--- config.mk ---
export PLATFORM = ihp-sg13g2
export DESIGN_NAME = mem_access_unit
export DESIGN_NICKNAME = d
export VERILOG_FILES = /design/src/rtl/mem_access_unit_pkg.sv /design/src/rtl/mem_lane_align.sv /design/src/rtl/mem_access_unit.sv
export SDC_FILE = /design/constraint.sdc
export NUM_CORES = 1
export LEC_CHECK = 0
export ABC_AREA = 1
export BUFFER_PORTS_ARGS = -buffer_cell sg13g2_buf_2
export CAP_MARGIN = 20
export CELL_PAD_IN_SITES_DETAIL_PLACEMENT = 0
export CELL_PAD_IN_SITES_GLOBAL_PLACEMENT = 1
export CORE_ASPECT_RATIO = 1.5
export CORE_MARGIN = 20
export CORE_UTILIZATION = 39
export DETAILED_ROUTE_END_ITERATION = 10
export PLACE_DENSITY_LB_ADDON = 0.2
export SLEW_MARGIN = 20
export SYNTH_ARGS = -nofsm -noshare
export SYNTH_HDL_FRONTEND = slang
export SYNTH_HIERARCHICAL = 1
export SYNTH_SLANG_ARGS = --single-unit
export TNS_END_PERCENT = 100
--- constraint.sdc ---
create_clock -name Clk -period 3.3 [get_ports Clk]
set_input_delay 0.66 -clock Clk [delete_from_list [all_inputs] [get_ports Clk]]
set_output_delay 0.66 -clock Clk [all_outputs]
set_load 0.01 [all_outputs]
--- src/rtl/mem_access_unit_pkg.sv ---
// Shared types and helpers for the MEM-stage data memory access unit.
// Contents: access-size and FSM state encodings, the little-endian
// lane-select constant, and small decode helpers.
package mem_access_unit_pkg;

  localparam int unsigned DATA_WIDTH   = 32;
  localparam int unsigned OFFSET_WIDTH = 2;
  localparam int unsigned SHIFT_WIDTH  = 5;
  // Little-endian lane select: byte offset k occupies bits [8k+7:8k],
  // so the bit shift for an offset is offset << LANE_SHIFT.
  localparam int unsigned LANE_SHIFT   = 3;

  typedef enum logic [1:0] {
    SZ_BYTE    = 2'b00,
    SZ_HALF    = 2'b01,
    SZ_WORD    = 2'b10,
    SZ_ILLEGAL = 2'b11
  } memSizeT;

  typedef enum logic [2:0] {
    ST_IDLE   = 3'd0,
    ST_ACCESS = 3'd1,
    ST_RMW_RD = 3'd2,
    ST_RMW_WR = 3'd3,
    ST_DONE   = 3'd4
  } memStateT;

  // Bit shift that moves lane 'offset' down to bit 0.
  function automatic logic [SHIFT_WIDTH-1:0] laneShift(input logic [OFFSET_WIDTH-1:0] offset);
    return SHIFT_WIDTH'(offset) << LANE_SHIFT;
  endfunction

  // Rejected accesses: unaligned half/word, or the reserved size code.
  function automatic logic isMisaligned(input memSizeT size, input logic [OFFSET_WIDTH-1:0] offset);
    logic err;
    case (size)
      SZ_BYTE: err = 1'b0;
      SZ_HALF: err = offset[0];
      SZ_WORD: err = (offset != 2'b00);
      default: err = 1'b1;
    endcase
    return err;
  endfunction

endpackage

--- src/rtl/mem_lane_align.sv ---
// Combinational lane alignment for sub-word accesses.
// Ports:
//   readWord    - word read from memory (load path)
//   oldWord     - previously read word (store merge path)
//   storeData   - right-justified store data
//   offset      - byte offset within the word
//   size        - access size
//   signExt     - sign-extend loads when 1
//   loadData_c  - extracted and extended load result
//   mergeWord_c - oldWord with the addressed lane replaced by storeData
module mem_lane_align
  import mem_access_unit_pkg::*;
(
  input  logic [DATA_WIDTH-1:0]   readWord,
  input  logic [DATA_WIDTH-1:0]   oldWord,
  input  logic [DATA_WIDTH-1:0]   storeData,
  input  logic [OFFSET_WIDTH-1:0] offset,
  input  memSizeT                 size,
  input  logic                    signExt,
  output logic [DATA_WIDTH-1:0]   loadData_c,
  output logic [DATA_WIDTH-1:0]   mergeWord_c
);

  // Shift the addressed lane to bit 0, then extend to a full word.
  function automatic logic [DATA_WIDTH-1:0] loadExtract(
    input logic [DATA_WIDTH-1:0]   word,
    input logic [OFFSET_WIDTH-1:0] off,
    input memSizeT                 sz,
    input logic                    sgn
  );
    logic [DATA_WIDTH-1:0] sh;
    logic [DATA_WIDTH-1:0] res;
    sh = word >> laneShift(off);
    case (sz)
      SZ_BYTE: res = {{24{sgn & sh[7]}}, sh[7:0]};
      SZ_HALF: res = {{16{sgn & sh[15]}}, sh[15:0]};
      default: res = sh;  // word accesses are aligned, so shift is zero
    endcase
    return res;
  endfunction

  // Replace only the addressed lane; all other bytes keep their old value.
  function automatic logic [DATA_WIDTH-1:0] storeMerge(
    input logic [DATA_WIDTH-1:0]   old,
    input logic [DATA_WIDTH-1:0]   data,
    input logic [OFFSET_WIDTH-1:0] off,
    input memSizeT                 sz
  );
    logic [DATA_WIDTH-1:0] mask;
    case (sz)
      SZ_BYTE: mask = 32'h0000_00FF << laneShift(off);
      SZ_HALF: mask = 32'h0000_FFFF << laneShift(off);
      default: mask = 32'hFFFF_FFFF;
    endcase
    return (old & ~mask) | ((data << laneShift(off)) & mask);
  endfunction

  assign loadData_c  = loadExtract(readWord, offset, size, signExt);
  assign mergeWord_c = storeMerge(oldWord, storeData, offset, size);

endmodule

--- src/rtl/mem_access_unit.sv ---
// MEM-stage initiator for a single-port, word-addressed data memory.
// Accepts one load/store at a time; sub-word stores use read-modify-write.
// Ports:
//   Clk, Reset            - clock, async active-high reset
//   ReqValid/ReqReady     - request handshake (ready only in IDLE)
//   ReqWrite, ReqSize,
//   ReqSigned, ReqAddr,
//   ReqWData              - request fields, latched on accept
//   RespValid, RespData,
//   MisalignErr           - one-cycle completion with load data / error flag
//   Busy                  - access in flight
//   MemAddress, MemWriteData,
//   MemWrite, MemRead,
//   MemReadData           - data memory interface
module mem_access_unit
  import mem_access_unit_pkg::*;
#(
  parameter int unsigned ADDR_WIDTH = 32
) (
  input  logic                  Clk,
  input  logic                  Reset,
  input  logic                  ReqValid,
  output logic                  ReqReady,
  input  logic                  ReqWrite,
  input  logic [1:0]            ReqSize,
  input  logic                  ReqSigned,
  input  logic [ADDR_WIDTH-1:0] ReqAddr,
  input  logic [DATA_WIDTH-1:0] ReqWData,
  output logic                  RespValid,
  output logic [DATA_WIDTH-1:0] RespData,
  output logic                  MisalignErr,
  output logic                  Busy,
  output logic [ADDR_WIDTH-1:0] MemAddress,
  output logic [DATA_WIDTH-1:0] MemWriteData,
  output logic                  MemWrite,
  output logic                  MemRead,
  input  logic [DATA_WIDTH-1:0] MemReadData
);

  memStateT              state;
  memStateT              stateNext;
  logic                  reqWrite;
  memSizeT               reqSize;
  logic                  reqSigned;
  logic [ADDR_WIDTH-1:0] reqAddr;
  logic [DATA_WIDTH-1:0] reqWData;
  logic [DATA_WIDTH-1:0] rdWord;
  logic [DATA_WIDTH-1:0] respData;
  logic                  misalignErr;
  logic                  acceptErr;
  logic [DATA_WIDTH-1:0] loadData;
  logic [DATA_WIDTH-1:0] mergeWord;

  assign acceptErr   = isMisaligned(memSizeT'(ReqSize), ReqAddr[1:0]);
  assign MemAddress  = {reqAddr[ADDR_WIDTH-1:2], 2'b00};
  assign RespData    = respData;
  assign MisalignErr = misalignErr;

  mem_lane_align uLaneAlign (
    .readWord    (MemReadData),
    .oldWord     (rdWord),
    .storeData   (reqWData),
    .offset      (reqAddr[1:0]),
    .size        (reqSize),
    .signExt     (reqSigned),
    .loadData_c  (loadData),
    .mergeWord_c (mergeWord)
  );

  // State register.
  always_ff @(posedge Clk or posedge Reset) begin
    if (Reset) begin
      state <= ST_IDLE;
    end else begin
      state <= stateNext;
    end
  end

  // Next state and state-decoded outputs.
  always_comb begin
    stateNext    = state;
    ReqReady     = 1'b0;
    Busy         = 1'b1;
    MemRead      = 1'b0;
    MemWrite     = 1'b0;
    MemWriteData = '0;
    RespValid    = 1'b0;
    case (state)
      ST_IDLE: begin
        ReqReady = 1'b1;
        Busy     = 1'b0;
        if (ReqValid) begin
          if (acceptErr) begin
            stateNext = ST_DONE;
          end else if (ReqWrite && (memSizeT'(ReqSize) != SZ_WORD)) begin
            stateNext = ST_RMW_RD;
          end else begin
            stateNext = ST_ACCESS;
          end
        end
      end
      ST_ACCESS: begin
        MemRead   = !reqWrite;
        MemWrite  = reqWrite;
        if (reqWrite) begin
          MemWriteData = reqWData;
        end
        stateNext = ST_DONE;
      end
      ST_RMW_RD: begin
        MemRead   = 1'b1;
        stateNext = ST_RMW_WR;
      end
      ST_RMW_WR: begin
        MemWrite     = 1'b1;
        MemWriteData = mergeWord;
        stateNext    = ST_DONE;
      end
      ST_DONE: begin
        RespValid = 1'b1;
        stateNext = ST_IDLE;
      end
      default: begin
        stateNext = ST_IDLE;
      end
    endcase
  end

  // Request latch, RMW read capture and response registers.
  always_ff @(posedge Clk or posedge Reset) begin
    if (Reset) begin
      reqWrite    <= 1'b0;
      reqSize     <= SZ_BYTE;
      reqSigned   <= 1'b0;
      reqAddr     <= '0;
      reqWData    <= '0;
      rdWord      <= '0;
      respData    <= '0;
      misalignErr <= 1'b0;
    end else begin
      case (state)
        ST_IDLE: begin
          if (ReqValid) begin
            reqWrite    <= ReqWrite;
            reqSize     <= memSizeT'(ReqSize);
            reqSigned   <= ReqSigned;
            reqAddr     <= ReqAddr;
            reqWData    <= ReqWData;
            respData    <= '0;
            misalignErr <= acceptErr;
          end
        end
        ST_ACCESS: begin
          if (!reqWrite) begin
            respData <= loadData;
          end
        end
        ST_RMW_RD: begin
          rdWord <= MemReadData;
        end
        ST_DONE: begin
          respData    <= '0;
          misalignErr <= 1'b0;
        end
        default: begin
          respData <= '0;
        end
      endcase
    end
  end

endmodule

--- ihp-sg13g2_excerpts/config.mk ---
# Some lines of ihp-sg13g2/config.mk
# A value set with ?= is a default, which the design's own settings replace.
export DONT_USE_CELLS += \
sg13g2_lgcp_1 \
sg13g2_sighold \
sg13g2_slgcp_1 \
sg13g2_dfrbp_2
export MIN_ROUTING_LAYER    ?= Metal2
export MAX_ROUTING_LAYER    ?= Metal5
--- ihp-sg13g2_excerpts/tech.lef ---
# Some lines of ihp-sg13g2/lef/sg13g2_tech.lef
LAYER Metal2
  TYPE ROUTING ;
  DIRECTION VERTICAL ;
  PITCH 0.48 ;
  WIDTH 0.20 ;
END Metal2
LAYER Metal3
  TYPE ROUTING ;
  DIRECTION HORIZONTAL ;
  PITCH 0.42 ;
  WIDTH 0.20 ;
END Metal3
LAYER Metal4
  TYPE ROUTING ;
  DIRECTION VERTICAL ;
  PITCH 0.48 ;
  WIDTH 0.20 ;
END Metal4
LAYER Metal5
  TYPE ROUTING ;
  DIRECTION HORIZONTAL ;
  PITCH 0.42 ;
  WIDTH 0.20 ;
END Metal5
# Some lines of ihp-sg13g2/lef/sg13g2_stdcell.lef
SITE CoreSite
  CLASS CORE ;
  SIZE 0.48 BY 3.78 ;
END CoreSite
--- ihp-sg13g2_excerpts/setRC.tcl ---
# Some lines of ihp-sg13g2/setRC.tcl
# kohm/um and pF/um, for estimates until the routed wires are extracted.
set_layer_rc -layer Metal2 -resistance 2.53519E-03 -capacitance 1.69121E-04
set_layer_rc -layer Metal3 -resistance 1.54329E-03 -capacitance 1.82832E-04
set_layer_rc -layer Metal4 -resistance 6.31424E-04 -capacitance 1.66454E-04
set_layer_rc -layer Metal5 -resistance 6.84051E-04 -capacitance 8.57431E-05
set_wire_rc -signal -resistance 2.07259E-03 -capacitance 1.73072E-04
set_wire_rc -clock -resistance 2.48603E-03 -capacitance 1.44812E-04
--- ihp-sg13g2_excerpts/cells.lib ---
/* Excerpt of the cell library that the flow read, with its values unchanged. Cells: for some kinds
   of gate, the type with the most total area after synthesis (run 1). Some cells of the worst setup
   path after synthesis (run 1) are included. Delay tables are given for some arcs of that path.
   Everything else is left out. */
/* ihp-sg13g2/lib/sg13g2_stdcell_typ_1p20V_25C.lib */
library (sg13g2_stdcell_typ_1p20V_25C) {
  delay_model : table_lookup;
  capacitive_load_unit (1,pf);
  leakage_power_unit : "1pW";
  time_unit : "1ns";
  voltage_unit : "1V";
  nom_temperature : 25;
  nom_voltage : 1.2;
  operating_conditions (sg13g2_stdcell_typ_1p20V_25C) {
    process : 1;
    temperature : 25;
    voltage : 1.2;
  }
  lu_table_template (TIMING_DELAY_7x7ds1) {
    variable_1 : input_net_transition;
    variable_2 : total_output_net_capacitance;
  }
  cell (sg13g2_dfrbpq_1) {
    area : 48.9888;
    cell_leakage_power : 510.516;
    pin (Q) {
      direction : "output";
      function : "IQ";
    }
    pin (CLK) {
      direction : "input";
      capacitance : 0.00276968;
      rise_capacitance : 0.00296935;
      fall_capacitance : 0.00253673;
    }
    pin (D) {
      direction : "input";
      capacitance : 0.00141962;
      rise_capacitance : 0.00140953;
      fall_capacitance : 0.00142972;
    }
    pin (RESET_B) {
      direction : "input";
      capacitance : 0.00508666;
      rise_capacitance : 0.00509659;
      fall_capacitance : 0.00507838;
    }
    ff (IQ,IQN) {
      clear : "RESET_B'";
      clocked_on : "CLK";
      next_state : "D";
    }
  }
  cell (sg13g2_inv_1) {
    area : 5.4432;
    pin (Y) {
      direction : "output";
      function : "!(A)";
      timing () {
        related_pin : "A";
        timing_sense : negative_unate;
        timing_type : combinational;
        cell_fall (TIMING_DELAY_7x7ds1) {
          index_1 ("0.0186, 0.0966, 0.174, 0.3294, 0.6408, 1.263, 2.5074");
          index_2 ("0.001, 0.0234, 0.039, 0.0648, 0.108, 0.18, 0.3");
          values ( \
            "0.0198838, 0.0721482, 0.106608, 0.163526, 0.258838, 0.417664, 0.68239", \
            "0.0396842, 0.11785, 0.155482, 0.21366, 0.309006, 0.467732, 0.732414", \
            "0.0504068, 0.151895, 0.196172, 0.259858, 0.357974, 0.517016, 0.781368", \
            "0.0639681, 0.20284, 0.259958, 0.33725, 0.447722, 0.613551, 0.87889", \
            "0.0825663, 0.278092, 0.355484, 0.457674, 0.59548, 0.788178, 1.07181", \
            "0.10692, 0.382434, 0.493138, 0.633677, 0.820791, 1.06594, 1.40599", \
            "0.138582, 0.518518, 0.678865, 0.883179, 1.1421, 1.4823, 1.92415" \
          );
        }
      }
    }
    pin (A) {
      direction : "input";
      capacitance : 0.00286745;
      rise_capacitance : 0.0029192;
      fall_capacitance : 0.00281571;
    }
  }
  cell (sg13g2_mux2_1) {
    area : 18.144;
    cell_leakage_power : 246.339;
    pin (X) {
      direction : "output";
      function : "(!S*A0)+(S*A1)";
    }
    pin (A0) {
      direction : "input";
      capacitance : 0.00278055;
      rise_capacitance : 0.00282301;
      fall_capacitance : 0.00273808;
    }
    pin (A1) {
      direction : "input";
      capacitance : 0.00288461;
      rise_capacitance : 0.0029269;
      fall_capacitance : 0.00284232;
    }
    pin (S) {
      direction : "input";
      capacitance : 0.00505031;
      rise_capacitance : 0.00509659;
      fall_capacitance : 0.00500403;
    }
  }
  cell (sg13g2_nand2_1) {
    area : 7.2576;
    cell_leakage_power : 81.2456;
    pin (Y) {
      direction : "output";
      function : "!(A*B)";
    }
    pin (A) {
      direction : "input";
      capacitance : 0.00288593;
      rise_capacitance : 0.00292764;
      fall_capacitance : 0.00284422;
    }
    pin (B) {
      direction : "input";
      capacitance : 0.00297812;
      rise_capacitance : 0.00309603;
      fall_capacitance : 0.0028602;
    }
  }
  cell (sg13g2_nand2_2) {
    area : 10.8864;
    pin (Y) {
      direction : "output";
      function : "!(A*B)";
      timing () {
        related_pin : "A";
        timing_sense : negative_unate;
        timing_type : combinational;
        cell_rise (TIMING_DELAY_7x7ds1) {
          index_1 ("0.0186, 0.0966, 0.174, 0.3294, 0.6408, 1.263, 2.5074");
          index_2 ("0.001, 0.0468, 0.078, 0.1296, 0.216, 0.36, 0.6");
          values ( \
            "0.0204448, 0.0866931, 0.130066, 0.201709, 0.321519, 0.521535, 0.854174", \
            "0.0389719, 0.129352, 0.17423, 0.246253, 0.366263, 0.566894, 0.898911", \
            "0.0479238, 0.162963, 0.213153, 0.287989, 0.408361, 0.608127, 0.94122", \
            "0.0586559, 0.215349, 0.278572, 0.365618, 0.493871, 0.696396, 1.0294", \
            "0.0700427, 0.290943, 0.376267, 0.490198, 0.644725, 0.866484, 1.20814", \
            "0.0791267, 0.387389, 0.510154, 0.665455, 0.870482, 1.14542, 1.53377", \
            "0.0791996, 0.503868, 0.678895, 0.90381, 1.19155, 1.56492, 2.05927" \
          );
        }
      }
    }
    pin (A) {
      direction : "input";
      capacitance : 0.00559162;
      rise_capacitance : 0.00568422;
      fall_capacitance : 0.00549903;
    }
    pin (B) {
      direction : "input";
      capacitance : 0.00571313;
      rise_capacitance : 0.00595231;
      fall_capacitance : 0.00547395;
    }
  }
  cell (sg13g2_o21ai_1) {
    area : 9.072;
    cell_leakage_power : 126.64;
    pin (Y) {
      direction : "output";
      function : "!((A1+A2)*B1)";
    }
    pin (A1) {
      direction : "input";
      capacitance : 0.00337155;
      rise_capacitance : 0.00346418;
      fall_capacitance : 0.00327892;
    }
    pin (A2) {
      direction : "input";
      capacitance : 0.0033406;
      rise_capacitance : 0.00352754;
      fall_capacitance : 0.00315366;
    }
    pin (B1) {
      direction : "input";
      capacitance : 0.00320963;
      rise_capacitance : 0.00329962;
      fall_capacitance : 0.00311964;
    }
  }
}
* Yosys cells after proc, flatten, opt, wreduce, memory -nomap -nowiden
Index checks and enable logic that the tools add are counted.
Word-level totals: logic and storage cells 60, input bits 103, memories kept 0, bits in latches 0, bits in read-only memories 0, output and inout bits 102, memory bits (writable) 0, register bits 136
Operators by class: div/mod/pow operators 0, add/sub/neg operators 0, order comparisons 0, multiplexer cells 19, bitwise logic cells 7, reductions and logical operators 11, equality and inequality tests 10, shift operators 4, $mul 0
Operator list (number):
- 32-bit case mux with 2 select lines | 3
- 32-bit two-way mux | 3
- 32-bit case mux with 3 select lines | 1
- 32-bit bitwise AND | 2
- 32-bit inverter | 1
- 32-bit bitwise OR | 1
- 16-bit by 5-bit << shifter with 32-bit output, first input constant | 1
- 32-bit by 5-bit << shifter with 32-bit output | 1
- 8-bit by 5-bit << shifter with 32-bit output, first input constant | 1
- 32-bit by 5-bit right shift with 32-bit output | 1
- 3-bit case mux with 3 select lines | 1
- 3-bit by 2-bit == test with 1-bit output, second input constant | 2
- 3-bit two-way mux | 2
- 2-bit inequality test, second input constant | 3
- 1-bit case mux with 2 select lines | 3
- 2-bit by 1-bit == test with 1-bit output, second input constant | 2
- 2-bit logical NOT | 2
- 1-bit two-way mux | 4
- 2-bit AND reduction | 2
- 2-bit nonzero test | 2
- 3-bit by 1-bit == test with 1-bit output, second input constant | 1
- 3-bit == test, second input constant | 1
- 3-bit logical NOT | 1
- 1-bit case mux with 3 select lines | 1
- 8 further kinds | 9

* Longest topological paths before layout
Gate-level depths: netlist (run 1).
depth after elaboration 6, depth in mapped cells 10, mapped depth without buffers 8

* Modules after synthesis
Netlist (run 1), hierarchy kept.
By module, submodules not included:
- mem_access_unit | area each 11026.1 um^2, seq. area each 6662.5 um^2, instances 1, cells an instance 541
- mem_lane_align | area each 3410.8 um^2, seq. area each 0.0 um^2, instances 1, cells an instance 399

* Least setup slack after synthesis (run 1)
Ideal clock, no wire load.
path kind register to output, start point register reqSize[1], end point output port MemWriteData[24], data required time 2.640 ns, path slack 1.773 ns, path buffers 0, data arrival time 0.867 ns, cell stages (with the launch flop) 8, cell sequence dfrbpq_1 -> o21ai_1 -> nand2_2 -> nand2_2 -> nand2_1 -> nand2_1 -> inv_1 -> o21ai_1
On the way: cells in the longest elaborated chain, start to end 6, elaborated cells between the ends (all ways) 8, those cells by class 1 x eq/ne; 2 x mux; 4 x bitwise; 1 x reduce/logical
Ends and longest elaborated chain:
- start: declaration | line mem_access_unit.sv:43 | memSizeT reqSize;
- start signal: assignment | line mem_access_unit.sv:145 | reqSize <= memSizeT'(ReqSize);
- 2-bit by 1-bit == test with 1-bit output or 2-bit logical NOT (tied branches) | line mem_lane_align.sv:50 | case (sz)
- 32-bit case mux with 2 select lines * | line mem_lane_align.sv:50
- 32-bit inverter | line mem_lane_align.sv:55 | return (old & ~mask) | ((data << laneShift(off)) & mask);
- 32-bit bitwise AND | line mem_lane_align.sv:55
- 32-bit bitwise OR * | line mem_lane_align.sv:55
- via mergeWord[24] | line mem_access_unit.sv:52 | logic [DATA_WIDTH-1:0] mergeWord;
- 32-bit case mux with 2 select lines * | line mem_access_unit.sv:88 | case (state)
- end: declaration | line mem_access_unit.sv:34 | output logic [DATA_WIDTH-1:0] MemWriteData,
Mark *: on every way through the listed nets, which the timed path passes. The rest lies on a longest branch.

* Final worst setup path (run 1)
start point register reqAddr[0], end point output port MemWriteData[29]
On the way: cells in the longest elaborated chain, start to end 6, elaborated cells between the ends (all ways) 9, those cells by class 3 x shift; 2 x mux; 4 x bitwise
Ends and longest elaborated chain:
- start: declaration | line mem_access_unit.sv:45 | logic [ADDR_WIDTH-1:0] reqAddr;
- start signal: assignment | line mem_access_unit.sv:147 | reqAddr <= ReqAddr;
- 16-bit by 5-bit << shifter with 32-bit output or 8-bit by 5-bit << shifter with 32-bit output (tied branches) | line mem_lane_align.sv:52, mem_lane_align.sv:51
- 32-bit case mux with 2 select lines | line mem_lane_align.sv:50
- 32-bit inverter | line mem_lane_align.sv:55
- 32-bit bitwise AND | line mem_lane_align.sv:55
- 32-bit bitwise OR * | line mem_lane_align.sv:55
- via mergeWord[29] | line mem_access_unit.sv:52
- 32-bit case mux with 2 select lines * | line mem_access_unit.sv:88
Marks and branches as above.

* The excerpt's cells in the synthesized netlist (run 1)
Instances and area:
- dfrbpq_1 | number 136, area of all instances 6662.5 um^2
- nand2_1 | number 261, area of all instances 1894.2 um^2
- mux2_1 | number 96, area of all instances 1741.8 um^2
- o21ai_1 | number 67, area of all instances 607.8 um^2
- inv_1 | number 81, area of all instances 440.9 um^2
- nand2_2 | number 31, area of all instances 337.5 um^2
- types not in the excerpt (20) | number 268, area of all instances 2752.2 um^2
- all cells | number 940, area of all instances 14436.9 um^2

* Slew, load and delay along the worst setup path after synthesis (run 1)
Ideal clock, no wire load.
Start of the path: path kind register to output, launch clock arrival 0.0000 ns
Arcs:
- dfrbpq_1 | pins CLK -> Q, edges rise -> fall, input transition 0.0000 ns, load 0.0293 pF, arc delay 0.2133 ns, arrival at the output 0.2133 ns
- o21ai_1 | pins A1 -> Y, edges fall -> rise, input transition 0.0964 ns, load 0.0114 pF, arc delay 0.1696 ns, arrival at the output 0.3829 ns
- nand2_2 | pins A -> Y, edges rise -> fall, input transition 0.1503 ns, load 0.0282 pF, arc delay 0.1389 ns, arrival at the output 0.5218 ns
- nand2_2 | pins A -> Y, edges fall -> rise, input transition 0.1128 ns, load 0.0248 pF, arc delay 0.0904 ns, arrival at the output 0.6123 ns
- nand2_1 | pins B -> Y, edges rise -> fall, input transition 0.0750 ns, load 0.0028 pF, arc delay 0.0613 ns, arrival at the output 0.6736 ns
- nand2_1 | pins A -> Y, edges fall -> rise, input transition 0.0350 ns, load 0.0029 pF, arc delay 0.0330 ns, arrival at the output 0.7066 ns
- inv_1 | pins A -> Y, edges rise -> fall, input transition 0.0342 ns, load 0.0033 pF, arc delay 0.0297 ns, arrival at the output 0.7363 ns
- o21ai_1 | pins A1 -> Y, edges fall -> rise, input transition 0.0199 ns, load 0.0100 pF, arc delay 0.1303 ns, arrival at the output 0.8666 ns
At the end point: data arrival time 0.8666 ns, data required time 2.6400 ns, path slack 1.7734 ns

==> summary.txt, run 1 <==
Clock tree
  – CTS Root Cell: buf_8
  – Skew-Pair Late Insertion Delay: 0.37 ns
  – Post-CTS sizing: 0
  – Sink Count: 136
  – CTS Buffer Depth: 3
  – Worst-path clk slew: 0.03 ns
  – CTS tree: built
  – Post-CTS Setup Inserts: 0
  – CTS Buf Count: 49
  – Hold Buf Count CTS: 0
  – CTS H-tree lvls: 5

Synth
  – Yosys top cell area share: 46.15%
  – Seq/Total Area, Yosys: 46.15%
  – Mapped cell area: 0.01444 mm2
  – Synth Instances: 940
  – Syn Area/Cell: 15.36 um2
  – Prevailing post-synth register cell: dfrbpq_1
  – Yosys top cell by area: dfrbpq_1
  – Register bit total from synthesis: 136
  – Ys Warns: 4
  – Top cells by area, synth: dfrbpq_1 46%, nand2_1 13%, mux2_1 12%
  – Netlist cell types: 26

Die
  – Die height: 275.6 um
  – Die X: 197.1 um
  – Initial Util: 40.01%
  – Die area: 0.05433 mm2
  – Tap cells: 0
  – Ports: 205
  – Core Area: 0.03608 mm2
  – # rows: 61

Final layout
  – Layout cell share with drive strength beyond 1: 24.50%
  – Fin util: 48.34%
  – Most common cell after layout, fill and taps aside: nand2_1
  – P&R area growth vs syn: 20.80%
  – Ant diodes: 0
  – Final nets: 1,309
  – Commonest non-fill, non-tap cells in the layout: 261 x nand2_1, 203 x buf_2, 136 x dfrbpq_1

STA
  – Clock Skew: 0.008732 ns
  – Slew margin rel.: 79.06%
  – Final Max Slew Viols: 0
  – Fmax: 392.3 MHz
  – Max-fanout violation count: 1
  – Total negative slack: 0 ns
  – Hold Fails Final Rpt: 0
  – Least-Margin Pin Slew: 0.5251 ns
  – Unrepaired setup endpoints after global routing: false
  – Final worst path period share: 77.25%
  – Minimum clock period: 2.549 ns
  – Final hold slack: 0.2853 ns
  – Final setup violation count: 0

Setup path
  – Slowest stage cell, crit path: dfrbpq_1
  – CP peak stage delay: 0.27 ns
  – Setup CP Type: register to output pin
  – WP data required: 2.64 ns
  – Critical path capture point type: output pin
  – Arrival time at the worst endpoint: 1.89 ns
  – Critical path launch point type: register
  – Crit-path max FO: 8
  – Worst path cell trace: buf_1, buf_1, buf_1, buf_1, nor2_1, a21oi_1, nand2_1, nand2_1, nand2_1, nand2_1, inv_1, o21ai_1, buf_2

Routing
  – Routed vias/inst: 5.733
  – Via count: 6,949
  – Post-route DRC: 0
  – Final antenna-violating net count: 0
  – DRT iter0 DRCs: 322
  – Drt total wl: 36,080 um
  – Pre-Repair DR Iteration Count: 4
  – Wire length per cell: 29.76 um

Placement
  – Post-DP HPWL: 29,810 um
  – GPL Wtd Cong: 0.5586
  – Port bufs: 202

Power
  – Pint: 5945 uW
  – Logic pwr share: 33.9%
  – Switching share of total power: 30.43%
  – Pleak: 1.267 uW
  – Switch Pwr: 2600 uW
  – PD cells: 490.1 mW/mm2
  – Final Power: 8547 uW
  – Max IR drop VDD: 24,520 uV
  – Clock power frac: 24.0%
  – Sequential power share: 42.1%

Run status
  – Status: finished with violations
  – Failing checks: max-fanout violations

GRT
  – Initial antenna violation count: 0
  – Overall routing resource usage: 8.889%
  – Number of global-route vias before repair: 7,340
  – First-pass GRT wire length: 53,420 um
  – Gr ovfl total: 0
  – Largest net degree at the start of global routing: 17

Job
  – Max-Cap Viols: 0

Min path
  – Hold Crit Class: register to register
[path summary, 6_finish.rpt]
kind | from | end | slack, ns | depth (start not counted)
min in group asynchronous | Reset | reqAddr[3] | 0.65 | 2
min | RespData[1] | RespData[1] | 0.29 | 2
max reg2reg | state[2] | rdWord[16] | 1.60 | 7
max | reqAddr[0] | MemWriteData[29] | 0.75 | 13
max in group asynchronous | Reset | reqWData[13] | 1.87 | 5
min reg2reg | RespData[1] | RespData[1] | 0.29 | 2
[layout make-up]
cell class                      count  area [um2]
Inverter                           88       509.8
Sequential cell                   136        6662
Timing Repair Buffer              303        2567
Multi-Input combinational cell    626        6138
Clock buffer                       49        1504
Clock inverter                      8       43.55
Tie cell                            2       14.52
Fill cell                        2207       18640
[synthesized netlist by cell type (7+ instances only)]
| cell | instances |
|---|---|
| dfrbpq_1 | 136 |
| inv_1 | 81 |
| nand2_2 | 31 |
| nand3_1 | 70 |
| nor2_1 | 23 |
| nor2b_1 | 7 |
| o21ai_1 | 67 |
| nand4_1 | 8 |
| a21oi_1 | 34 |
| nand2_1 | 261 |
| buf_2 | 11 |
| buf_1 | 43 |
| nor2_2 | 7 |
| buf_8 | 22 |
| nand2b_1 | 10 |
| a22oi_1 | 7 |
| mux2_1 | 96 |
| buf_4 | 13 |
[cells by family after synthesis]
logic type | synth area share [%]
simple gates | 23.49
buf+inv | 11.29
flops | 46.15
compound gates | 6.961
mux | 12.07
other cells | 0.05027
[through the flow]
step,cells,setup WS (ns),cell area [um2]
floorplan,941,0.1097,14440
finish,1212,0.7506,17440
detailed placement,1155,1.154,15890
global placement,1155,1.192,15890
global route,1212,0.5258,17440
CTS,1212,0.7490,17440
[power groups by stage]
stage                     Combinational (uW)  Clock [uW]  Sequential [uW]
after floorplan                         2340           0             3480
after global placement                  2920           0             3620
after detailed placement                2920           0             3620
after CTS                               2930        2080             3610
after global routing                    3250        2160             3670
final                                   2900        2060             3590
[registers in the layout (all words and copies together), names as in the netlist]
signal	cells
RespData	32
rdWord	32
reqAddr	32
reqWData	32
state	3
reqSize	2
MisalignErr	1
reqSigned	1
reqWrite	1
[critical path, delay by kind of cell, from the launching register on]
| family | cells | cell delay, ns |
|---|---|---|
| AND/OR/NAND/NOR | 5 | 0.25 |
| buffers and inverters | 6 | 0.84 |
| AO/OA/AOI/OAI | 2 | 0.16 |
| flip-flops | 1 | 0.27 |
[routing by layer]
layer	up-vias	routed length [um]	global-route usage (%)
Metal3	96	16170	14.23
Metal1	3642	-	-
Metal2	3211	19490	22.16
Metal5	-	0	0
Metal4	0	414	0
No activity file was read; power rests on OpenSTA's default activity.
==> run 2: changes to the inputs <==
==> constraint.sdc (replaced) <==
create_clock -name Clk -period 2.2 [get_ports Clk]
set_input_delay 0.44 -clock Clk [delete_from_list [all_inputs] [get_ports Clk]]
set_output_delay 0.44 -clock Clk [all_outputs]
set_load 0.01 [all_outputs]
==> summary.txt, run 2 (synthesized netlist as in run 1, its figures left out) <==
Run status
  – Status: finished with violations
  – Failing checks: max-fanout violations

STA
  – Fmax: 490.8 MHz
  – Clock Skew: 0.01460 ns (+0.005873 ns)
  – Hold Fails Final Rpt: 0 (unchanged)
  – Total negative slack: 0 ns (unchanged)
  – Slew margin rel.: 82.64% (+3.6 points)
  – Final Max Slew Viols: 0 (unchanged)
  – Unrepaired setup endpoints after global routing: false
  – Least-Margin Pin Slew: 0.4353 ns (-0.08987 ns)
  – Max-fanout violation count: 1 (unchanged)
  – Setup ws final: 0.1627 ns (-0.5879 ns)
  – Final setup violation count: 0 (unchanged)
  – Final worst path period share: 92.60%
  – Minimum clock period: 2.037 ns

Power
  – Pint: 8991 uW (+51%)
  – Logic pwr share: 34.4% (+0.5 points)
  – Switching share of total power: 30.30% (-0.13 points)
  – Sequential power share: 41.6% (-0.5 points)
  – Pleak: 1.253 uW (-1.1%)
  – Switch Pwr: 3909 uW (+50%)
  – Clock power frac: 23.9% (about the same)
  – Max IR drop VDD: 19,820 uV (-19%)
  – PD cells: 732.2 mW/mm2 (+49%)

Die
  – Die height: 275.6 um (unchanged)
  – # rows: 61 (unchanged)
  – Initial Util: 40.01% (unchanged)
  – Core Area: 0.03608 mm2 (unchanged)
  – Ports: 205 (unchanged)
  – Die area: 0.05433 mm2 (unchanged)
  – Die X: 197.1 um (unchanged)
  – Tap cells: 0 (unchanged)

GRT
  – First-pass GRT wire length: 53,040 um (-0.70%)
  – Number of global-route vias before repair: 7,352 (+0.16%)
  – Gr ovfl total: 0 (unchanged)
  – Largest net degree at the start of global routing: 17 (unchanged)
  – Overall routing resource usage: 8.832% (-0.057 points)
  – Initial antenna violation count: 0 (unchanged)

Job
  – Max-Cap Viols: 0 (unchanged)

Clock tree
  – Worst-path clk slew: 0.02 ns (about the same)
  – CTS tree: built
  – CTS H-tree lvls: 5 (unchanged)
  – Sink Count: 136 (unchanged)
  – Hold Buf Count CTS: 0 (unchanged)
  – CTS Buf Count: 49 (unchanged)
  – CTS Buffer Depth: 3 (unchanged)
  – CTS Root Cell: buf_8
  – Skew-Pair Late Insertion Delay: 0.38 ns (about the same)

Final layout
  – Layout cell share with drive strength beyond 1: 25.55% (+1.0 points)
  – Most common cell after layout, fill and taps aside: nand2_1
  – Fin util: 48.83% (+0.50 points)
  – P&R area growth vs syn: 22.04%
  – Commonest non-fill, non-tap cells in the layout: 261 x nand2_1, 216 x buf_2, 136 x dfrbpq_1
  – Final nets: 1,326 (+1.3%)
  – Ant diodes: 0 (unchanged)

Routing
  – Metal3 routed WL: 15,810 um (-2.2%)
  – Via count: 6,971 (+0.32%)
  – Final antenna-violating net count: 0 (unchanged)
  – Wire length per cell: 29.28 um (-1.6%)
  – Drt total wl: 35,980 um (-0.26%)
  – Metal4 wire len: 1150 um (+180%)
  – Routed vias/inst: 5.672 (-1.1%)
  – DRT iter0 DRCs: 294 (-8.7%)
  – Routed Metal2 length: 19,010 um (-2.5%)
  – Pre-Repair DR Iteration Count: 4 (unchanged)
  – Post-route DRC: 0 (unchanged)

Min path
  – Hold Crit Class: input pin to register

Placement
  – Dpl ws: 0.5256 ns (-0.6280 ns)
  – Post-DP HPWL: 29,700 um (-0.38%)
  – GPL Wtd Cong: 0.5493 (-1.7%)
  – Port bufs: 202 (unchanged)

Setup path
  – Arrival time at the worst endpoint: 1.60 ns (-0.29 ns)
  – Setup CP Type: register to output pin
  – Critical path launch point type: register
  – WP data required: 1.76 ns (-0.88 ns)
  – Crit-path max FO: 8 (unchanged)
  – Critical path capture point type: output pin
==> run 2: cell types whose count changed in the layout (fill, tap and decap cells not counted), sizes merged <==
| cell | change |
|---|---|
| buf | +17 |
==> run 2: final cells by class <==
class                      count  area [um2]
fill                        2223       18460
sequential                   136        6662
multi-input combinational    626        6138
timing repair buffer         320        2745
clock buffer                  49        1504
inverter                      88       511.7
clock inverter                 8       43.55
tie                            2       14.52
==> run 2: final timing paths <==
| kind | depth (start not counted) | to | slack, ns | startpoint |
|---|---|---|---|---|
| max reg2reg | 10 | RespData[28] | 0.60 | reqAddr[0] |
| max | 8 | MemWriteData[16] | 0.16 | reqSize[1] |
| min | 3 | reqWData[31] | 0.24 | ReqWData[31] |
| min in group asynchronous | 3 | reqAddr[16] | 0.44 | Reset |
| max in group asynchronous | 5 | reqSigned | 1.26 | Reset |
| min reg2reg | 2 | RespData[28] | 0.28 | RespData[28] |
==> run 2: per-layer routing <==
metal	GRT usage, %	vias to the layer above	part of all wire [%]
Metal5	0	-	0.0056
Metal2	22.41	3154	53
Metal1	-	3678	-
Metal4	0	2	3.2
Metal3	13.84	137	44
==> run 2: power groups by stage <==
stage | clock network, uW | registers (uW) | logic [uW]
finish | 3090 | 5370 | 4440
global route | 3240 | 5490 | 4940
CTS | 3120 | 5400 | 4480
detailed placement | 0 | 5410 | 4460
global placement | 0 | 5410 | 4470
floorplan | 0 | 5210 | 3510
==> run 2: repair_timing <==
action                     4_1_cts  5_1_grt
gates resized for setup          0        2
setup endpoints to repair        0        4
setup buffers                    0        0
hold endpoints to repair         0        0
==> run 2: critical path, cell delays in order, from the launching register on <==
cell      delay (ns)
dfrbpq_1        0.25
inv_4           0.07
buf_1           0.16
buf_1           0.18
nand4_1         0.23
nand2_1         0.09
inv_1           0.04
o21ai_1         0.10
buf_2           0.11
==> run 2: metrics by stage <==
| step | total power (uW) | cell area (um2) | std cells | hold slack, ns |
|---|---|---|---|---|
| finish | 12900 | 17620 | 1229 | 0.2373 |
| global route | 13670 | 17620 | 1229 | 0.1830 |
| CTS | 13000 | 17620 | 1229 | 0.2219 |
| detailed placement | 9870 | 16070 | 1172 | 0.2793 |
| global placement | 9877 | 16070 | 1172 | 0.2763 |
| floorplan | 8719 | 14450 | 941 | 0.2891 |
==> run 3: changes to the inputs <==
--- a/config.mk
+++ b/config.mk
@@ -8,11 +8,12 @@
 export ABC_AREA = 1
 export BUFFER_PORTS_ARGS = -buffer_cell sg13g2_buf_2
 export CAP_MARGIN = 20
-export CELL_PAD_IN_SITES_DETAIL_PLACEMENT = 0
+export CELL_PAD_IN_SITES_DETAIL_PLACEMENT = 1
 export CELL_PAD_IN_SITES_GLOBAL_PLACEMENT = 1
 export CORE_ASPECT_RATIO = 1.5
 export CORE_MARGIN = 20
 export CORE_UTILIZATION = 39
+export CTS_CLUSTER_DIAMETER = 80
 export DETAILED_ROUTE_END_ITERATION = 10
 export PLACE_DENSITY_LB_ADDON = 0.2
 export SLEW_MARGIN = 20
==> summary.txt, run 3 (synthesized netlist as in run 1, its figures left out) <==
Final layout
  – Layout cell share with drive strength beyond 1: 25.97% (+0.42 points)
  – Fillers: 2,535 (+14%)
  – Ant diodes: 0 (unchanged)
  – Multi-input gate area: 0.006142 mm2 (about the same)
  – Fin util: 48.94% (+0.11 points)
  – Register Area: 0.006664 mm2 (about the same)
  – P&R area growth vs syn: 22.32%
  – Final nets: 1,329 (+0.23%)
  – Most common cell after layout, fill and taps aside: nand2_1
  – Commonest non-fill, non-tap cells in the layout: 260 x nand2_1, 219 x buf_2, 135 x dfrbpq_1

Clock tree
  – CTS Buffer Depth: 3 (unchanged)
  – CTS Buf Count: 49 (unchanged)
  – CTS H-tree lvls: 5 (unchanged)
  – Worst-path clk slew: 0.03 ns (about the same)
  – CTS Root Cell: buf_8
  – CTS tree: built
  – Skew-Pair Late Insertion Delay: 0.38 ns (about the same)
  – Hold Buf Count CTS: 0 (unchanged)
  – Sink Count: 136 (unchanged)

Setup path
  – Setup CP Type: register to output pin
  – Critical path launch point type: register
  – Crit-path max FO: 8 (unchanged)
  – WP data required: 1.76 ns (about the same)
  – Reg-to-reg slack, setup: 0.58 ns (-0.02 ns)
  – Critical path capture point type: output pin
  – FF-to-FF Start: reqAddr[0]
  – Arrival time at the worst endpoint: 1.63 ns (+0.03 ns)
  – Worst reg2reg path depth: 10 (unchanged)
  – Reg2reg end: RespData[19]

Power
  – Max IR drop VDD: 29,760 uV (+50%)
  – PD cells: 736.1 mW/mm2 (+0.53%)
  – Pleak: 1.155 uW (-7.8%)

Routing
  – Post-route DRC: 0 (unchanged)
  – Wire length per cell: 30.40 um (+3.8%)
  – DRT iter0 DRCs: 334 (+14%)
  – Routed vias/inst: 5.742 (+1.2%)
  – Metal4 wire len: 842 um (-27%)
  – Metal3 routed WL: 16,230 um (+2.6%)
  – Pre-Repair DR Iteration Count: 4 (unchanged)
  – Via count: 7,074 (+1.5%)
  – Drt total wl: 37,450 um (+4.1%)
  – Routed Metal2 length: 20,380 um (+7.2%)
  – Final antenna-violating net count: 0 (unchanged)

GRT
  – Number of global-route vias before repair: 7,556 (+2.8%)
  – Initial antenna violation count: 0 (unchanged)
  – Gr ovfl total: 0 (unchanged)
  – First-pass GRT wire length: 55,200 um (+4.1%)
  – Overall routing resource usage: 9.189% (+0.36 points)
  – Largest net degree at the start of global routing: 17 (unchanged)

STA
  – Clock Skew: 0.009453 ns (-0.005152 ns)
  – Final worst path period share: 94.13% (+1.5 points)
  – Total negative slack: 0 ns (unchanged)
  – Unrepaired setup endpoints after global routing: false
  – Slew margin rel.: 82.23% (-0.41 points)
  – Hold Fails Final Rpt: 0 (unchanged)
  – Least-Margin Pin Slew: 0.4455 ns (+0.01025 ns)
  – Final setup violation count: 0 (unchanged)
  – Final Max Slew Viols: 0 (unchanged)
  – Fmax: 482.9 MHz (-1.6%)
  – Max-fanout violation count: 1 (unchanged)
  – Minimum clock period: 2.071 ns (+0.03348 ns)

Die
  – Die X: 197.1 um (unchanged)
  – Die area: 0.05433 mm2 (unchanged)
  – Initial Util: 40.01% (unchanged)
  – Tap cells: 0 (unchanged)
  – Die height: 275.6 um (unchanged)
  – Core Area: 0.03608 mm2 (unchanged)
  – Ports: 205 (unchanged)
  – # rows: 61 (unchanged)

Run status
  – Status: finished with violations
  – Failing checks: max-fanout violations

Min path
  – Hold Crit Class: input pin to register
  – Min-Delay Endpoint: reqWData[31]
  – Hold path start: ReqWData[31]
  – Hold path depth: 3 (unchanged)

Placement
  – GPL Wtd Cong: 0.5493 (unchanged)
  – Post-DP HPWL: 30,920 um (+4.1%)
  – Port bufs: 202 (unchanged)

Job
  – Max-Cap Viols: 0 (unchanged)
[run 3: cell count changes in the layout (fill, tap and decap cells not counted)]
| cell | delta |
|---|---|
| buf_4 | +1 |
| nand2_1 | -1 |
| dfrbpq_2 | +1 |
| nand2_2 | +1 |
| buf_2 | +3 |
| buf_1 | -1 |
| dfrbpq_1 | -1 |
[run 3: critical path, cell delays in order (launching register included)]
cell and delay [ns]:
dfrbpq_1 0.23, inv_4 0.04, nor2_2 0.06, nand3_1 0.21
inv_2 0.19, buf_2 0.14, buf_1 0.14, nand2_1 0.07
o21ai_1 0.05, buf_2 0.12
[run 3: worst max path at each step]
| stage | from | to | slack (ns) | cells after the start |
|---|---|---|---|---|
| after floorplan | Reset | MisalignErr | 0.36 | 1 |
| after global placement | reqAddr[1] | MemWriteData[17] | 0.53 | 8 |
| after detailed placement | state[0] | MemWriteData[21] | 0.52 | 7 |
| after CTS | state[0] | MemWriteData[21] | 0.10 | 7 |
| after global routing | state[0] | MemWriteData[8] | 0.0008 | 9 |
| final | state[0] | MemWriteData[7] | 0.13 | 9 |
[run 3: repair_timing]
item | CTS | global route
resized for setup | 0 | 6
setup endpoints to repair | 0 | 10
setup buffers | 0 | 3
[run 3: layer usage]
metal   vias to the layer above  GRT usage [%]  share of wire (%)
Metal1                     3683              -                  -
Metal2                     3285          23.75                 54
Metal3                      106          13.97                 43
Metal4                        0         0.1051                2.2
Metal5                        -              0                  0
[run 3: stage by stage]
step,setup WS (ns),instance area [um2],cells,hold slack (ns),power (uW)
finish,0.1292,17660,1232,0.2329,13000
global route,0.0007632,17660,1232,0.2104,13770
CTS,0.1033,17620,1229,0.2153,13070
detailed placement,0.5238,16070,1172,0.2826,9932
global placement,0.5304,16070,1172,0.2763,9877
floorplan,0.3647,14450,941,0.2891,8719
[run 3: power by group]
group          switching, uW  internal [uW]
sequential               535           4850
combinational           2520           2000
clock                    926           2160
[run 3: final cells by class]
class,instances,area share (%)
inverters,88,2.897
repair buffers,323,15.74
flip-flops and latches,136,37.74
tie cells,2,0.08219
multi-input cells,626,34.78
clock inverters,8,0.2466
clock buffers,49,8.517
